[config.mk]
export PLATFORM = asap7
export DESIGN_NAME = register_tree_kv
export DESIGN_NICKNAME = d
export VERILOG_FILES = /design/src/rtl/register_tree_kv_pkg.sv /design/src/rtl/register_tree_kv_cmp.sv /design/src/rtl/register_tree_kv.sv
export SDC_FILE = /design/constraint.sdc
export NUM_CORES = 1
export LEC_CHECK = 0
export ABC_AREA = 1
export ABC_CLOCK_PERIOD_IN_PS = 1100
export BUFFER_PORTS_ARGS = -buffer_cell BUFx2_ASAP7_75t_R
export CAP_MARGIN = 20
export CORE_MARGIN = 1.2
export CORE_UTILIZATION = 65
export CORNER = WC
export DETAILED_ROUTE_END_ITERATION = 10
export PLACE_DENSITY_LB_ADDON = 0.08
export SYNTH_ARGS = -nofsm -noshare
export SYNTH_HDL_FRONTEND = slang
export SYNTH_HIERARCHICAL = 1
export SYNTH_MINIMUM_KEEP_SIZE = 0
export SYNTH_SLANG_ARGS = --single-unit
[constraint.sdc]
# times in ps, capacitances in fF
create_clock -name CLK -period 1100 [get_ports CLK]
set_input_delay 220 -clock CLK [delete_from_list [all_inputs] [get_ports CLK]]
set_output_delay 220 -clock CLK [all_outputs]
set_load 3 [all_outputs]
[src/rtl/register_tree_kv_pkg.sv]
// Shared types and helpers for the key/value register-tree heap.
// Holds FSM states, op kinds, default entry layout and tree geometry.
package register_tree_pkg;

  typedef enum logic [1:0] {
    IDLE,
    OP,
    CAS_EVEN,
    CAS_ODD
  } state_t;

  typedef enum logic {
    OP_WRITE,
    OP_POP
  } op_t;

  localparam int DEF_KEY_W = 16;
  localparam int DEF_VAL_W = 16;

  typedef struct packed {
    logic                 valid;
    logic [DEF_KEY_W-1:0] key;
    logic [DEF_VAL_W-1:0] val;
  } entry_t;

  function automatic int capacity(input int depth);
    return (1 << depth) - 1;
  endfunction

  function automatic int node_level(input int idx);
    int lvl;
    lvl = 0;
    for (int b = 1; b < 31; b++)
      if (((idx + 1) >> b) != 0) lvl = b;
    return lvl;
  endfunction

  function automatic logic [63:0] odd_level_mask(input int n);
    logic [63:0] m;
    m = '0;
    for (int i = 0; i < 64; i++)
      if (i < n) m[i] = (node_level(i) % 2) == 1;
    return m;
  endfunction

endpackage

[src/rtl/register_tree_kv_cmp.sv]
// Three-way parent/left/right compare-swap for one heap node.
// Entries are packed {valid, key, val}; payload travels with key.
module kv_comparator #(
  parameter int KEY_WIDTH = 16,
  parameter int VAL_WIDTH = 16,
  parameter int MAX_FIRST = 1
) (
  input  logic [KEY_WIDTH+VAL_WIDTH:0] par_i,
  input  logic [KEY_WIDTH+VAL_WIDTH:0] lft_i,
  input  logic [KEY_WIDTH+VAL_WIDTH:0] rgt_i,
  output logic [KEY_WIDTH+VAL_WIDTH:0] par_o,
  output logic [KEY_WIDTH+VAL_WIDTH:0] lft_o,
  output logic [KEY_WIDTH+VAL_WIDTH:0] rgt_o
);

  localparam int VB = KEY_WIDTH + VAL_WIDTH;

  logic                r_wins;
  logic [VB:0]         win;

  // a strictly beats b; ties never win, so the incumbent stays
  function automatic logic beats(
    input logic [VB:0] a,
    input logic [VB:0] b
  );
    logic [KEY_WIDTH-1:0] ka;
    logic [KEY_WIDTH-1:0] kb;
    ka = a[VB-1:VAL_WIDTH];
    kb = b[VB-1:VAL_WIDTH];
    if (!a[VB]) return 1'b0;
    if (!b[VB]) return 1'b1;
    if (MAX_FIRST != 0) return ka > kb;
    return ka < kb;
  endfunction

  // pick the best child, swap it up only if it beats the parent
  always_comb begin
    par_o  = par_i;
    lft_o  = lft_i;
    rgt_o  = rgt_i;
    r_wins = beats(rgt_i, lft_i);
    win    = r_wins ? rgt_i : lft_i;
    if (beats(win, par_i)) begin
      par_o = win;
      if (r_wins) rgt_o = par_i;
      else        lft_o = par_i;
    end
  end

endmodule

[src/rtl/register_tree_kv.sv]
// Register-array binary heap of {key, val} with ready-gated ops.
// Odd/even compare-swap phases settle the tree after each op.
module register_tree_kv
  import register_tree_pkg::*;
#(
  parameter int TREE_DEPTH = 3,
  parameter int KEY_WIDTH  = 16,
  parameter int VAL_WIDTH  = 16,
  parameter int MAX_FIRST  = 1
) (
  input  logic                  CLK,
  input  logic                  RST,
  input  logic                  i_wrt,
  input  logic                  i_read,
  input  logic [KEY_WIDTH-1:0]  i_key,
  input  logic [VAL_WIDTH-1:0]  i_val,
  output logic                  o_ready,
  output logic                  o_valid,
  output logic [KEY_WIDTH-1:0]  o_key,
  output logic [VAL_WIDTH-1:0]  o_val,
  output logic [TREE_DEPTH-1:0] o_count,
  output logic                  o_full,
  output logic                  o_empty,
  output logic                  o_err
);

  localparam int CAP    = capacity(TREE_DEPTH);
  localparam int NINT   = CAP / 2;
  localparam int SETTLE = 2 * TREE_DEPTH;
  localparam int CW     = $clog2(SETTLE + 1);
  localparam int EW     = 1 + KEY_WIDTH + VAL_WIDTH;
  localparam logic [63:0] ODD_MASK = odd_level_mask(NINT);

  typedef struct packed {
    logic                 valid;
    logic [KEY_WIDTH-1:0] key;
    logic [VAL_WIDTH-1:0] val;
  } node_t;

  node_t                 nodes_q [CAP];
  node_t                 nodes_d [CAP];
  state_t                state_q, state_d;
  op_t                   op_q, op_d;
  logic [TREE_DEPTH-1:0] count_q, count_d;
  logic [TREE_DEPTH-1:0] idx_q, idx_d;
  logic [CW-1:0]         settle_q, settle_d;
  logic [KEY_WIDTH-1:0]  key_q, key_d;
  logic [VAL_WIDTH-1:0]  val_q, val_d;
  logic                  err_q, err_d;

  logic [EW-1:0] cp [NINT];
  logic [EW-1:0] cl [NINT];
  logic [EW-1:0] cr [NINT];

  logic req, reject, accept, full, empty, odd_ph;

  for (genvar g = 0; g < NINT; g++) begin : g_cmp
    kv_comparator #(
      .KEY_WIDTH (KEY_WIDTH),
      .VAL_WIDTH (VAL_WIDTH),
      .MAX_FIRST (MAX_FIRST)
    ) u_cmp (
      .par_i (nodes_q[g]),
      .lft_i (nodes_q[2*g+1]),
      .rgt_i (nodes_q[2*g+2]),
      .par_o (cp[g]),
      .lft_o (cl[g]),
      .rgt_o (cr[g])
    );
  end

  assign full    = count_q == TREE_DEPTH'(CAP);
  assign empty   = count_q == '0;
  assign o_ready = (settle_q == '0) && (state_q != OP);
  assign o_valid = o_ready && nodes_q[0].valid;
  assign o_key   = o_valid ? nodes_q[0].key : '0;
  assign o_val   = o_valid ? nodes_q[0].val : '0;
  assign o_count = count_q;
  assign o_full  = full;
  assign o_empty = empty;
  assign o_err   = err_q;

  // next state: op acceptance, pending tree update, CAS phases
  always_comb begin
    nodes_d  = nodes_q;
    state_d  = state_q;
    op_d     = op_q;
    count_d  = count_q;
    idx_d    = idx_q;
    key_d    = key_q;
    val_d    = val_q;
    settle_d = (settle_q != '0) ? settle_q - 1'b1 : '0;
    odd_ph   = state_q == CAS_ODD;
    req      = i_wrt | i_read;
    reject   = (i_wrt & ~i_read & full) |
               (~i_wrt & i_read & empty);
    accept   = o_ready & req & ~reject;
    err_d    = req & (~o_ready | reject);

    unique case (state_q)
      IDLE: state_d = CAS_EVEN;
      OP: begin
        state_d = CAS_EVEN;
        if (op_q == OP_WRITE) begin
          nodes_d[idx_q].valid = 1'b1;
          nodes_d[idx_q].key   = key_q;
          nodes_d[idx_q].val   = val_q;
        end else begin
          nodes_d[0]     = nodes_q[idx_q];
          nodes_d[idx_q] = '0;
        end
      end
      CAS_EVEN, CAS_ODD: begin
        state_d = odd_ph ? CAS_EVEN : CAS_ODD;
        for (int i = 0; i < NINT; i++) begin
          if (ODD_MASK[i] == odd_ph) begin
            nodes_d[i]     = node_t'(cp[i]);
            nodes_d[2*i+1] = node_t'(cl[i]);
            nodes_d[2*i+2] = node_t'(cr[i]);
          end
        end
      end
      default: state_d = IDLE;
    endcase

    if (accept) begin
      state_d  = OP;
      settle_d = CW'(SETTLE);
      key_d    = i_key;
      val_d    = i_val;
      unique case (1'b1)
        i_wrt & i_read & ~empty: begin
          op_d  = OP_WRITE;
          idx_d = '0;
        end
        i_wrt & ~(i_read & ~empty): begin
          op_d    = OP_WRITE;
          idx_d   = count_q;
          count_d = count_q + 1'b1;
        end
        default: begin
          op_d    = OP_POP;
          idx_d   = count_q - 1'b1;
          count_d = count_q - 1'b1;
        end
      endcase
    end
  end

  // state registers with synchronous reset
  always_ff @(posedge CLK) begin
    if (RST) begin
      for (int i = 0; i < CAP; i++) nodes_q[i] <= '0;
      state_q  <= IDLE;
      op_q     <= OP_WRITE;
      count_q  <= '0;
      idx_q    <= '0;
      settle_q <= '0;
      key_q    <= '0;
      val_q    <= '0;
      err_q    <= 1'b0;
    end else begin
      nodes_q  <= nodes_d;
      state_q  <= state_d;
      op_q     <= op_d;
      count_q  <= count_d;
      idx_q    <= idx_d;
      settle_q <= settle_d;
      key_q    <= key_d;
      val_q    <= val_d;
      err_q    <= err_d;
    end
  end

endmodule

==> impl_metrics.py, run 1 <==
metrics = {
    "logic_synthesis": {
        "syn_inst": 5384,
        "synth-compound-area-share_pct": 29.0,
        "syn-mean-instance-area_sq_um": 0.108,
        "synth-seq-area-share_pct": 13.8,
        "yosys.cell_types.count": 33,
        "synth_area_sq_um": 584,
        "largest_family_of_logic_cells_by_synthesized_area": "simple AND/OR/NAND/NOR gates",
        "yosysWarnings": 35,
        "synth_fa_ha_area_share_pct": 0,
        "synthSimpleGateAreaFrac_pct": 44.0,
        "synthesis.nets": 5420,
        "yosys_most_used_dff": "DFFHQNx1",
        "ys_async_sr_fraction_pct": 0,
        "synth_xor_xnor_area_share_pct": 1.83,
        "synth.ff_latch_count": 276,
    },
    "timing": {
        "rsz_0062_raised_after_global_routing": "no",
        "min_period_over_period_pct": 97.2,
        "final.min_clock_period_ps": 1069,
        "max_slew.worst_pin.slew_ps": 347,
        "report.final.setup_viol": 0,
        "timing.fmax_mhz": 936,
        "timing_hold_violations_final": 0,
        "finalClockSkew_ps": 20.2,
        "tns_ps": 0,
        "slew_headroom_pct": -8.48,
        "final_max_slew_viol_count": 27,
    },
    "global_route": {
        "first_global_vias": 41200,
        "track_usage_pct": 18.7,
        "global_route_wire_length_before_repair_um": 24400,
        "grt_overflow_total": 0,
        "pin_count_of_the_biggest_net_entering_global_routing": 74,
    },
    "worst_setup_path": {
        "cp_cell_sequence": "INVx1 -> XNOR2x2 -> NAND2x1 -> NOR2x1 -> NAND3x1 -> NOR2x1 -> OAI21x1 -> BUFx6f -> AOI21x1 -> INVx1 -> NAND2x1 -> XOR2x2 -> AND3x1 -> NAND2x1 -> NOR2x1 -> INVx1 -> AOI21x1 -> BUFx6f -> OAI21x1 -> NAND2x2 -> NOR2x1 -> NOR2x1 -> OAI21x1 -> AOI21x1",
        "cpMostUsedCell": "NOR2x1",
        "worst-path-buf-inv": 5,
        "critical-path-slowest-cell": "XNOR2x2",
        "worstSetupStartpointType": "register",
        "timing.critical_path.from": "nodes_q[55]",
        "cp.required_ps": 1199,
        "critical_path_peak_fanout": 39,
        "path_delay_family": "simple AND/OR/NAND/NOR gates",
        "timing.critical_path.to_type": "register",
        "crit-reg2reg-launch": "nodes_q[55]",
        "worst-endpoint-arrival_ps": 1167,
        "critPathMaxStageDelay_ps": 76,
        "timing.setup.critical_path_class": "reg2reg",
    },
    "detailed_routing": {
        "detailedRoute.firstIterationViolations": 866,
        "routed_wire_length_per_instance_um": 3.00,
        "vias": 47400,
        "post-route-drc-count": 0,
        "via_per_inst": 8.56,
        "drt-total-wl_um": 16600,
        "drt_pass1_iterations": 6,
        "route.antenna.remaining_nets": 0,
    },
    "final_layout": {
        "final_nets": 5290,
        "layoutNonFillerInstCount": 5542,
        "area.growth.synth_to_final_pct": 0.857,
        "layout.filler_cells": 5481,
        "antenna_cells": 0,
        "drive_above_1_share_pct": 14.5,
        "post-route-util_pct": 66.3,
        "layout.cell_area.non_filler_sq_um": 589,
    },
    "floorplanning": {
        "num_io_pins": 76,
        "die-area_sq_um": 1050,
        "die_w_um": 32.4,
        "placeableCoreArea_sq_um": 889,
        "start_util_pct": 65.7,
        "rows": 110,
        "die_h_um": 32.4,
    },
    "min_path": {
        "hold_path.class": "reg2reg",
        "hold_start": "val_q[15]",
    },
    "placement": {
        "numPlacedInstances": 5503,
        "dpl-instance-area_sq_um": 580,
        "place.gp.congestion": 0.642,
        "numPortBuffers": 75,
        "dp.final_hpwl_um": 11900,
    },
    "outcome": {
        "failing_checks": "max-slew violations",
        "outcome": "complete, but fails checks",
    },
    "clock_tree": {
        "cts_max_level": 1,
        "num_cts_buffers": 20,
        "tritoncts": "done",
        "ctsLongestPathBuffers": 3,
        "worst_setup_hold_path_clk_slew_ps": 25,
        "cts-root-buf": "BUFx8",
        "cts.sink_count": 276,
        "cts_hold_buffers": 0,
        "worstSkewPairLatency_ps": 141,
    },
    "run": {
        "drv_cap": 0,
    },
    "power_and_ir_drop": {
        "max-vdd-ir-drop_mv": 2.65,
        "p_per_area_nw_per_um2": 4300,
        "p_leak_uw": 7.12,
        "total_power_uw": 2530,
    },
}
-- state kept, by name, summed over array words and instances, names as in the netlist --
register / cells
op_q: 1
o_err: 1
nodes_q: 231
settle_q: 3
val_q: 16
key_q: 16
idx_q: 3
state_q: 2
o_count: 3
-- Yosys cell counts (all sizes together) (38+ instances only) --
cell	number	area (sq um)
DFFHQN	276	80.5
INV	517	23.0
NOR3	106	17.0
AO22	69	9.05
NAND3	362	58.1
OAI21	553	64.5
AND2	151	13.3
BUF	509	43.4
AOI21	522	60.9
NAND2	724	68.0
XOR2	38	6.18
AO21	351	30.7
NOR2	805	70.9
AND3	232	20.3
OR3	98	8.57
-- report_power, final --
part           internal [uW]  switching (uW)  leakage, uW
sequential               342            48.3        0.734
clock                    116             100        0.173
combinational            626            1290         6.21
-- logic make-up (layout without fill, tap and decap cells) --
group / after synthesis / in the layout
compound gates: 1531 / 1531
xor+xnor: 66 / 66
buf+inv: 1026 / 908
flops: 276 / 276
simple gates: 2485 / 2485
-- worst reg2reg max path, delay by kind of cell, from the launching register on --
kind	cells	stage delay [ps]
AOI/OAI and AO/OA	6	269
buffers and inverters	5	242
xor gates and xnor gates	2	139
DFF	1	75
and+or+nand+nor	11	306
-- final cells by class --
cell class	count	area, sq um	share of cell area [%]
multi-input combinational	4082	437	74.2
tap	276	8.05	1.37
timing repair buffer	357	31.3	5.31
clock buffer	29	7.58	1.29
clock inverter	5	0.962	0.163
sequential	276	80.6	13.7
inverter	517	23.3	3.96
-- path summary, 6_finish.rpt --
check / cells after the start / slack, ps / endpoint
max: 24 / 31 / nodes_q[48]
min: 1 / 96 / val_q[15]
max reg2reg: 24 / 31 / nodes_q[48]
min reg2reg: 1 / 96 / val_q[15]
-- through the flow --
| step | setup slack (ps) | hold WS [ps] |
|---|---|---|
| 2_1_floorplan | 159 | 74.8 |
| 3_3_place_gp | 53.6 | 97.5 |
| 3_5_place_dp | 46.7 | 98.1 |
| 4_1_cts | 33.5 | 98.3 |
| 5_1_grt | 0.709 | 101 |
| 6_report | 31.1 | 95.7 |
-- routing by layer --
layer,vias to the layer above,wire (um),global-route usage (%)
M7,-,0,0
M6,0,0,0
M5,0,439,2.97
M4,298,2460,4.64
M3,3863,8180,39.0
M2,26000,5550,43.7
M1,17300,-,-
-- timing repair --
item	4_1_cts	5_1_grt
setup buffers	0	5
setup endpoints to repair	0	73
gates resized for setup	0	7
-- cell usage in the layout (no fill, tap or decap), drive strengths merged, types with 20 or more instances in the layout --
| cell type | count |
|---|---|
| AND3 | 232 |
| NOR2 | 805 |
| OAI21 | 553 |
| NOR3 | 106 |
| DFFHQN | 276 |
| AO21 | 351 |
| BUF | 386 |
| XOR2 | 38 |
| XNOR2 | 28 |
| INV | 520 |
| OA21 | 20 |
| NAND2 | 724 |
| AND2 | 151 |
| NAND3 | 362 |
| AOI21 | 522 |
| AO22 | 69 |
| OR3 | 98 |
No activity file was read; power rests on OpenSTA's default activity.
==> inputs of run 2 (changes only) <==
--- a/config.mk
+++ b/config.mk
@@ -13,7 +13,7 @@
 export CORE_UTILIZATION = 65
 export CORNER = WC
 export DETAILED_ROUTE_END_ITERATION = 10
-export PLACE_DENSITY_LB_ADDON = 0.08
+export PLACE_DENSITY = 0.83
 export SYNTH_ARGS = -nofsm -noshare
 export SYNTH_HDL_FRONTEND = slang
 export SYNTH_HIERARCHICAL = 1
==> run 2 against run 1 <==
Effect of this change:
- the run now ends clean
- flip-flop and latch count did not move
- cell count shrank 0.81%
- final area is 0.60% lower
- clock power hardly changed
- sequential share of layout area up 0.083 points
- worst setup slack improved by 2.6 ps
- worst hold slack worse by 16 ps
- routed wire length is 4.3% lower
- critical path depth is 1 higher
- power fell by 0.94%
- fmax rose by 0.24%
- largest power group unchanged
- highest routed layer is now M7
==> impl_metrics.py, run 2 (synthesis gave the netlist of run 1 again) <==
metrics = {
    "clock_tree": {
        "worst_setup_hold_path_clk_slew_ps": 26,
        "cts_max_level": 1,
        "cts_hold_buffers": 0,
        "tritoncts": "done",
        "worstSkewPairLatency_ps": 139,
        "cts.sink_count": 276,
        "cts-root-buf": "BUFx8",
        "ctsLongestPathBuffers": 3,
        "num_cts_buffers": 19,
    },
    "final_layout": {
        "largest_registers": "nodes_q (231), key_q (16), val_q (16)",
        "top_register": "nodes_q",
        "layout.cell_area.non_filler_sq_um": 585,
        "layoutNonFillerInstCount": 5497,
        "area.growth.synth_to_final_pct": 0.252,
        "layout.filler_cells": 4585,
        "antenna_cells": 0,
        "layout_common_cells": "NOR2x1, NAND2x1, OAI21x1",
        "final_nets": 5244,
        "mostFrequentLayoutCell": "NOR2x1",
        "drive_above_1_share_pct": 13.9,
        "largest_reg_flops": 231,
    },
    "min_path": {
        "hold_start": "val_q[15]",
        "hold_path.class": "reg2reg",
        "min_delay_path_depth": 1,
        "hold_path_end": "val_q[15]",
    },
    "placement": {
        "place.gp.congestion": 0.662,
        "numPortBuffers": 75,
        "dpl-instance-area_sq_um": 575,
        "dp.final_hpwl_um": 11000,
        "numPlacedInstances": 5454,
    },
    "worst_setup_path": {
        "timing.critical_path.to_type": "register",
        "r2r.worst_path.cells": 25,
        "critical-path-slowest-cell": "DFFHQNx1",
        "timing.setup.critical_path_class": "reg2reg",
        "cpMostUsedCell": "NAND2x1",
        "crit-reg2reg-launch": "nodes_q[182]",
        "critPathMaxStageDelay_ps": 88,
        "timing.critical_path.from": "nodes_q[182]",
        "r2r_setup_slack_ps": 34,
        "worst-endpoint-arrival_ps": 1178,
        "regToRegEndpoint": "nodes_q[144]",
        "critical_path_peak_fanout": 27,
        "worstSetupStartpointType": "register",
        "cp.required_ps": 1212,
    },
    "timing": {
        "report.final.setup_viol": 0,
        "final_max_slew_viol_count": 0,
        "tns_ps": 0,
        "final.min_clock_period_ps": 1066,
        "timing.fmax_mhz": 938,
        "timing_hold_violations_final": 0,
        "finalClockSkew_ps": 15.1,
        "min_period_over_period_pct": 96.9,
        "final.hold.worst_slack_ps": 79.7,
        "max_slew.worst_pin.slew_ps": 280,
        "rsz_0062_raised_after_global_routing": "no",
        "slew_headroom_pct": 12.6,
    },
    "detailed_routing": {
        "route.antenna.remaining_nets": 0,
        "drt_pass1_iterations": 7,
        "routed_wire_length_per_instance_um": 2.90,
        "detailedRoute.firstIterationViolations": 976,
        "drt-total-wl_um": 15900,
        "via_per_inst": 8.58,
        "wl_m3_um": 7710,
        "m4_length_um": 2990,
        "vias": 47200,
        "routedLengthm2_um": 4730,
        "post-route-drc-count": 0,
    },
    "floorplanning": {
        "die-area_sq_um": 1050,
        "num_io_pins": 76,
        "placeableCoreArea_sq_um": 889,
        "die_w_um": 32.4,
        "start_util_pct": 65.7,
        "die_h_um": 32.4,
        "rows": 110,
    },
    "run": {
        "drv_cap": 0,
    },
    "outcome": {
        "outcome": "finished, final reports clean",
    },
    "power_and_ir_drop": {
        "p_leak_uw": 7.03,
        "p_per_area_nw_per_um2": 4290,
        "max-vdd-ir-drop_mv": 3.53,
        "total_power_uw": 2510,
    },
    "global_route": {
        "track_usage_pct": 17.8,
        "first_global_vias": 41100,
        "grt_overflow_total": 0,
        "global_route_wire_length_before_repair_um": 23500,
        "pin_count_of_the_biggest_net_entering_global_routing": 83,
    },
}
-- run 2: cell count changes in the layout (fill, tap and decap cells not counted), moves of 3 or more --
cell    delta
BUFx2     -45
BUFx3     +11
BUFx5      -5
BUFx6f    -10
INVx1      -3
INVx2      +3
INVx5      +4
-- run 2: through the flow --
stage               setup slack (ps)  util [%]
CTS                             30.0      65.8
finish                          33.7      65.9
global route                    4.55      65.9
global placement                47.2      64.8
floorplan                        159         -
detailed placement              37.4      64.8
-- run 2: what timing repair did --
item                       CTS  global route
hold endpoints to repair     0             0
setup endpoints to repair    0           122
setup buffers                0             9
resized for setup            0            13
-- run 2: final cells by class --
cell class,instances,area [sq um],share of cell area [%]
tap,276,8.05,1.38
inverter,517,23.4,4.00
clock inverter,10,1.98,0.339
sequential,276,80.6,13.8
timing repair buffer,312,27.3,4.67
multi-input combinational,4082,437,74.7
clock buffer,24,6.93,1.18
-- run 2: worst max path at each step --
stage	to	slack, ps	depth (start not counted)
after floorplan	nodes_q[182]	159	27
after global placement	nodes_q[187]	47	24
after detailed placement	nodes_q[170]	37	24
after CTS	nodes_q[170]	30	24
after global routing	nodes_q[57]	5	28
final	nodes_q[144]	34	25
-- run 2: critical path, delay by kind of cell (launching register included) --
kind / cells / cell delay [ps]
buf+inv: 6 / 301
compound gates: 7 / 279
simple gates: 12 / 346
flops: 1 / 88
-- run 2: report_power, final --
group	internal, uW	switching [uW]	total [uW]	leakage (uW)
clock network	111	105	216	0.171
logic	612	1280	1890	6.12
registers	342	58.2	401	0.734
-- run 2: layer usage --
metal / vias to the layer above / share of wire (%) / track usage, %
M5: 14 / 3.0 / 3.18
M3: 4500 / 48 / 36.5
M4: 372 / 19 / 6.88
M2: 25100 / 30 / 39.8
M1: 17200 / - / -
M7: - / 0.013 / 0
M6: 2 / 0.057 / 0
==> inputs of run 3 (changes only) <==
==> constraint.sdc (replaced) <==
# times in ps, capacitances in fF
create_clock -name CLK -period 1100 [get_ports CLK]
set_input_delay 220 -clock CLK [delete_from_list [all_inputs] [get_ports CLK]]
set_output_delay 220 -clock CLK [all_outputs]
set_load 5 [all_outputs]
==> run 3 against run 2 <==
Effect of this change:
- clock skew is 5.4 ps higher
- core utilization barely moved
- routed wire length rose by 0.72%
- register-to-register slack worse by 5 ps
- clock-buffer cell count rose by 2
- cell count decreased by 0.15%
- worst setup slack got worse by 4.7 ps
- fmax down 0.44%
- power up 0.84%
- clock power up 9%
- first-iteration DRC count grew 8.0%
- critical endpoint is now nodes_q[140]
==> impl_metrics.py, run 3 (synthesis gave the netlist of run 1 again) <==
metrics = {
    "global_route": {
        "global_route_wire_length_before_repair_um": 23800,
        "track_usage_pct": 18.0,
        "grt_overflow_total": 0,
        "pin_count_of_the_biggest_net_entering_global_routing": 79,
        "first_global_vias": 41700,
    },
    "detailed_routing": {
        "m4_length_um": 3030,
        "routed_wire_length_per_instance_um": 2.92,
        "drt_pass1_iterations": 6,
        "route.antenna.remaining_nets": 0,
        "detailedRoute.firstIterationViolations": 1054,
        "vias": 47300,
        "highest-signal-layer": "M7",
        "drt-total-wl_um": 16000,
        "via_per_inst": 8.62,
        "wl_m3_um": 7670,
        "post-route-drc-count": 0,
        "routedLengthm2_um": 4750,
    },
    "min_path": {
        "hold_start": "key_q[15]",
        "hold_path.class": "reg2reg",
    },
    "clock_tree": {
        "cts_hold_buffers": 0,
        "num_cts_buffers": 20,
        "tritoncts": "done",
        "cts-root-buf": "BUFx8",
        "worstSkewPairLatency_ps": 144,
        "cts.sink_count": 276,
        "cts_max_level": 1,
        "ctsLongestPathBuffers": 3,
        "worst_setup_hold_path_clk_slew_ps": 25,
    },
    "placement": {
        "numPortBuffers": 75,
        "place.gp.congestion": 0.641,
        "dp.final_hpwl_um": 11100,
    },
    "final_layout": {
        "largest_reg_flops": 231,
        "layout_common_cells": "NOR2x1, NAND2x1, OAI21x1",
        "area.growth.synth_to_final_pct": 0.222,
        "ff_latch_area_sq_um": 80.6,
        "final_nets": 5235,
        "area_of_the_multi_input_gates_sq_um": 437,
        "mostFrequentLayoutCell": "NOR2x1",
        "antenna_cells": 0,
        "top_register": "nodes_q",
        "largest_registers": "nodes_q (231), key_q (16), val_q (16)",
        "layout.filler_cells": 4665,
        "drive_above_1_share_pct": 13.7,
    },
    "outcome": {
        "outcome": "finished, final reports clean",
    },
    "timing": {
        "final_max_slew_viol_count": 0,
        "tns_ps": 0,
        "timing_hold_violations_final": 0,
        "report.final.setup_viol": 0,
        "final.hold.worst_slack_ps": 85.9,
        "timing.fmax_mhz": 934,
        "final.min_clock_period_ps": 1071,
        "slew_headroom_pct": 14.5,
        "min_period_over_period_pct": 97.4,
        "finalClockSkew_ps": 20.5,
        "max_slew.worst_pin.slew_ps": 274,
        "rsz_0062_raised_after_global_routing": "no",
    },
    "power_and_ir_drop": {
        "max-vdd-ir-drop_mv": 2.84,
        "intPower_uw": 1080,
        "clkPwrFrac_pct": 9.3,
        "pwr-share-comb_pct": 75.0,
        "p_leak_uw": 7.01,
        "p_per_area_nw_per_um2": 4330,
        "power_switching_share_pct": 57.2,
        "sequentialPowerShare_pct": 15.8,
        "total_switching_power_uw": 1450,
    },
    "run": {
        "drv_cap": 0,
    },
    "floorplanning": {
        "die-area_sq_um": 1050,
        "die_w_um": 32.4,
        "start_util_pct": 65.7,
        "placeableCoreArea_sq_um": 889,
        "rows": 110,
        "num_io_pins": 76,
        "die_h_um": 32.4,
    },
    "worst_setup_path": {
        "r2r_setup_slack_ps": 29,
        "r2r.worst_path.cells": 25,
        "cp.required_ps": 1212,
        "crit-reg2reg-launch": "nodes_q[155]",
        "timing.critical_path.to_type": "register",
        "timing.critical_path.to": "nodes_q[140]",
        "timing.setup.critical_path_class": "reg2reg",
        "critical_path_peak_fanout": 34,
        "timing.critical_path.from": "nodes_q[155]",
        "regToRegEndpoint": "nodes_q[140]",
        "worst-endpoint-arrival_ps": 1183,
        "worstSetupStartpointType": "register",
    },
}
==> run 3: cell count changes in the layout (fill, tap and decap cells not counted), moves of 4 or more <==
cell / delta
BUFx5: +6
INVx2: -4
BUFx3: +5
INVx1: +4
BUFx2: -14
BUFx6f: -6
==> run 3: power by group through the flow <==
| stage | registers [uW] | clock network (uW) | logic [uW] |
|---|---|---|---|
| global placement | 405 | 0 | 1830 |
| global route | 401 | 240 | 1950 |
| detailed placement | 406 | 0 | 1850 |
| floorplan | 382 | 0 | 1660 |
| finish | 399 | 235 | 1900 |
| CTS | 398 | 231 | 1860 |
==> run 3: stage by stage <==
stage | instances | worst slack [ps] | power (uW) | instance area, sq um | util (%)
after floorplan | 5384 | 159 | 2040 | 584 | -
after CTS | 5484 | 26.9 | 2490 | 585 | 65.8
after global routing | 5489 | 0.765 | 2590 | 585 | 65.9
after detailed placement | 5448 | 35.4 | 2260 | 575 | 64.7
final | 5489 | 29.0 | 2530 | 585 | 65.9
after global placement | 5448 | 45.8 | 2240 | 575 | 64.7
==> run 3: how the worst min path moves through the flow <==
stage | end | slack [ps] | depth (start not counted)
5_1_grt | key_q[15] | 89 | 1
3_3_place_gp | key_q[15] | 86 | 1
3_5_place_dp | key_q[15] | 85 | 1
2_1_floorplan | key_q[15] | 75 | 1
6_report | key_q[15] | 86 | 1
4_1_cts | key_q[15] | 86 | 1
==> run 3: critical path, stage by stage (launching register included) <==
cell      delay [ps]
DFFHQNx1         106
INVx1             54
BUFx2             71
INVx1             41
NOR2x1            25
OAI21x1           30
OAI21x1           23
AOI21x1           24
OAI21x1           18
AOI21x1           42
BUFx3             70
OAI21x1           41
AOI21x1           26
NOR2x1            27
NOR2x1            37
AND3x1            49
NAND2x1           22
NOR2x1            27
INVx1             20
AOI21x1           34
BUFx6f            60
OAI21x1           35
NAND2x1           29
AO22x1            43
NOR2x1            26
AOI21x1           23
==> run 3: cell type report <==
cell class,count,area share [%]
Multi-Input combinational cell,4082,74.7
Sequential cell,276,13.8
Timing Repair Buffer,302,4.49
Inverter,517,3.99
Tap cell,276,1.38
Clock buffer,26,1.35
Clock inverter,10,0.339
==> run 3: routing by layer <==
layer / up-vias / GRT usage (%)
M7: - / 0.0319
M6: 2 / 0.106
M5: 16 / 3.68
M4: 402 / 6.68
M3: 4622 / 36.5
M2: 25100 / 40.4
M1: 17200 / -
==> run 3: repair_timing <==
item                                    CTS  global route
gates resized for setup                   0             4
setup buffers                             0             5
endpoints found under the setup margin    0           145
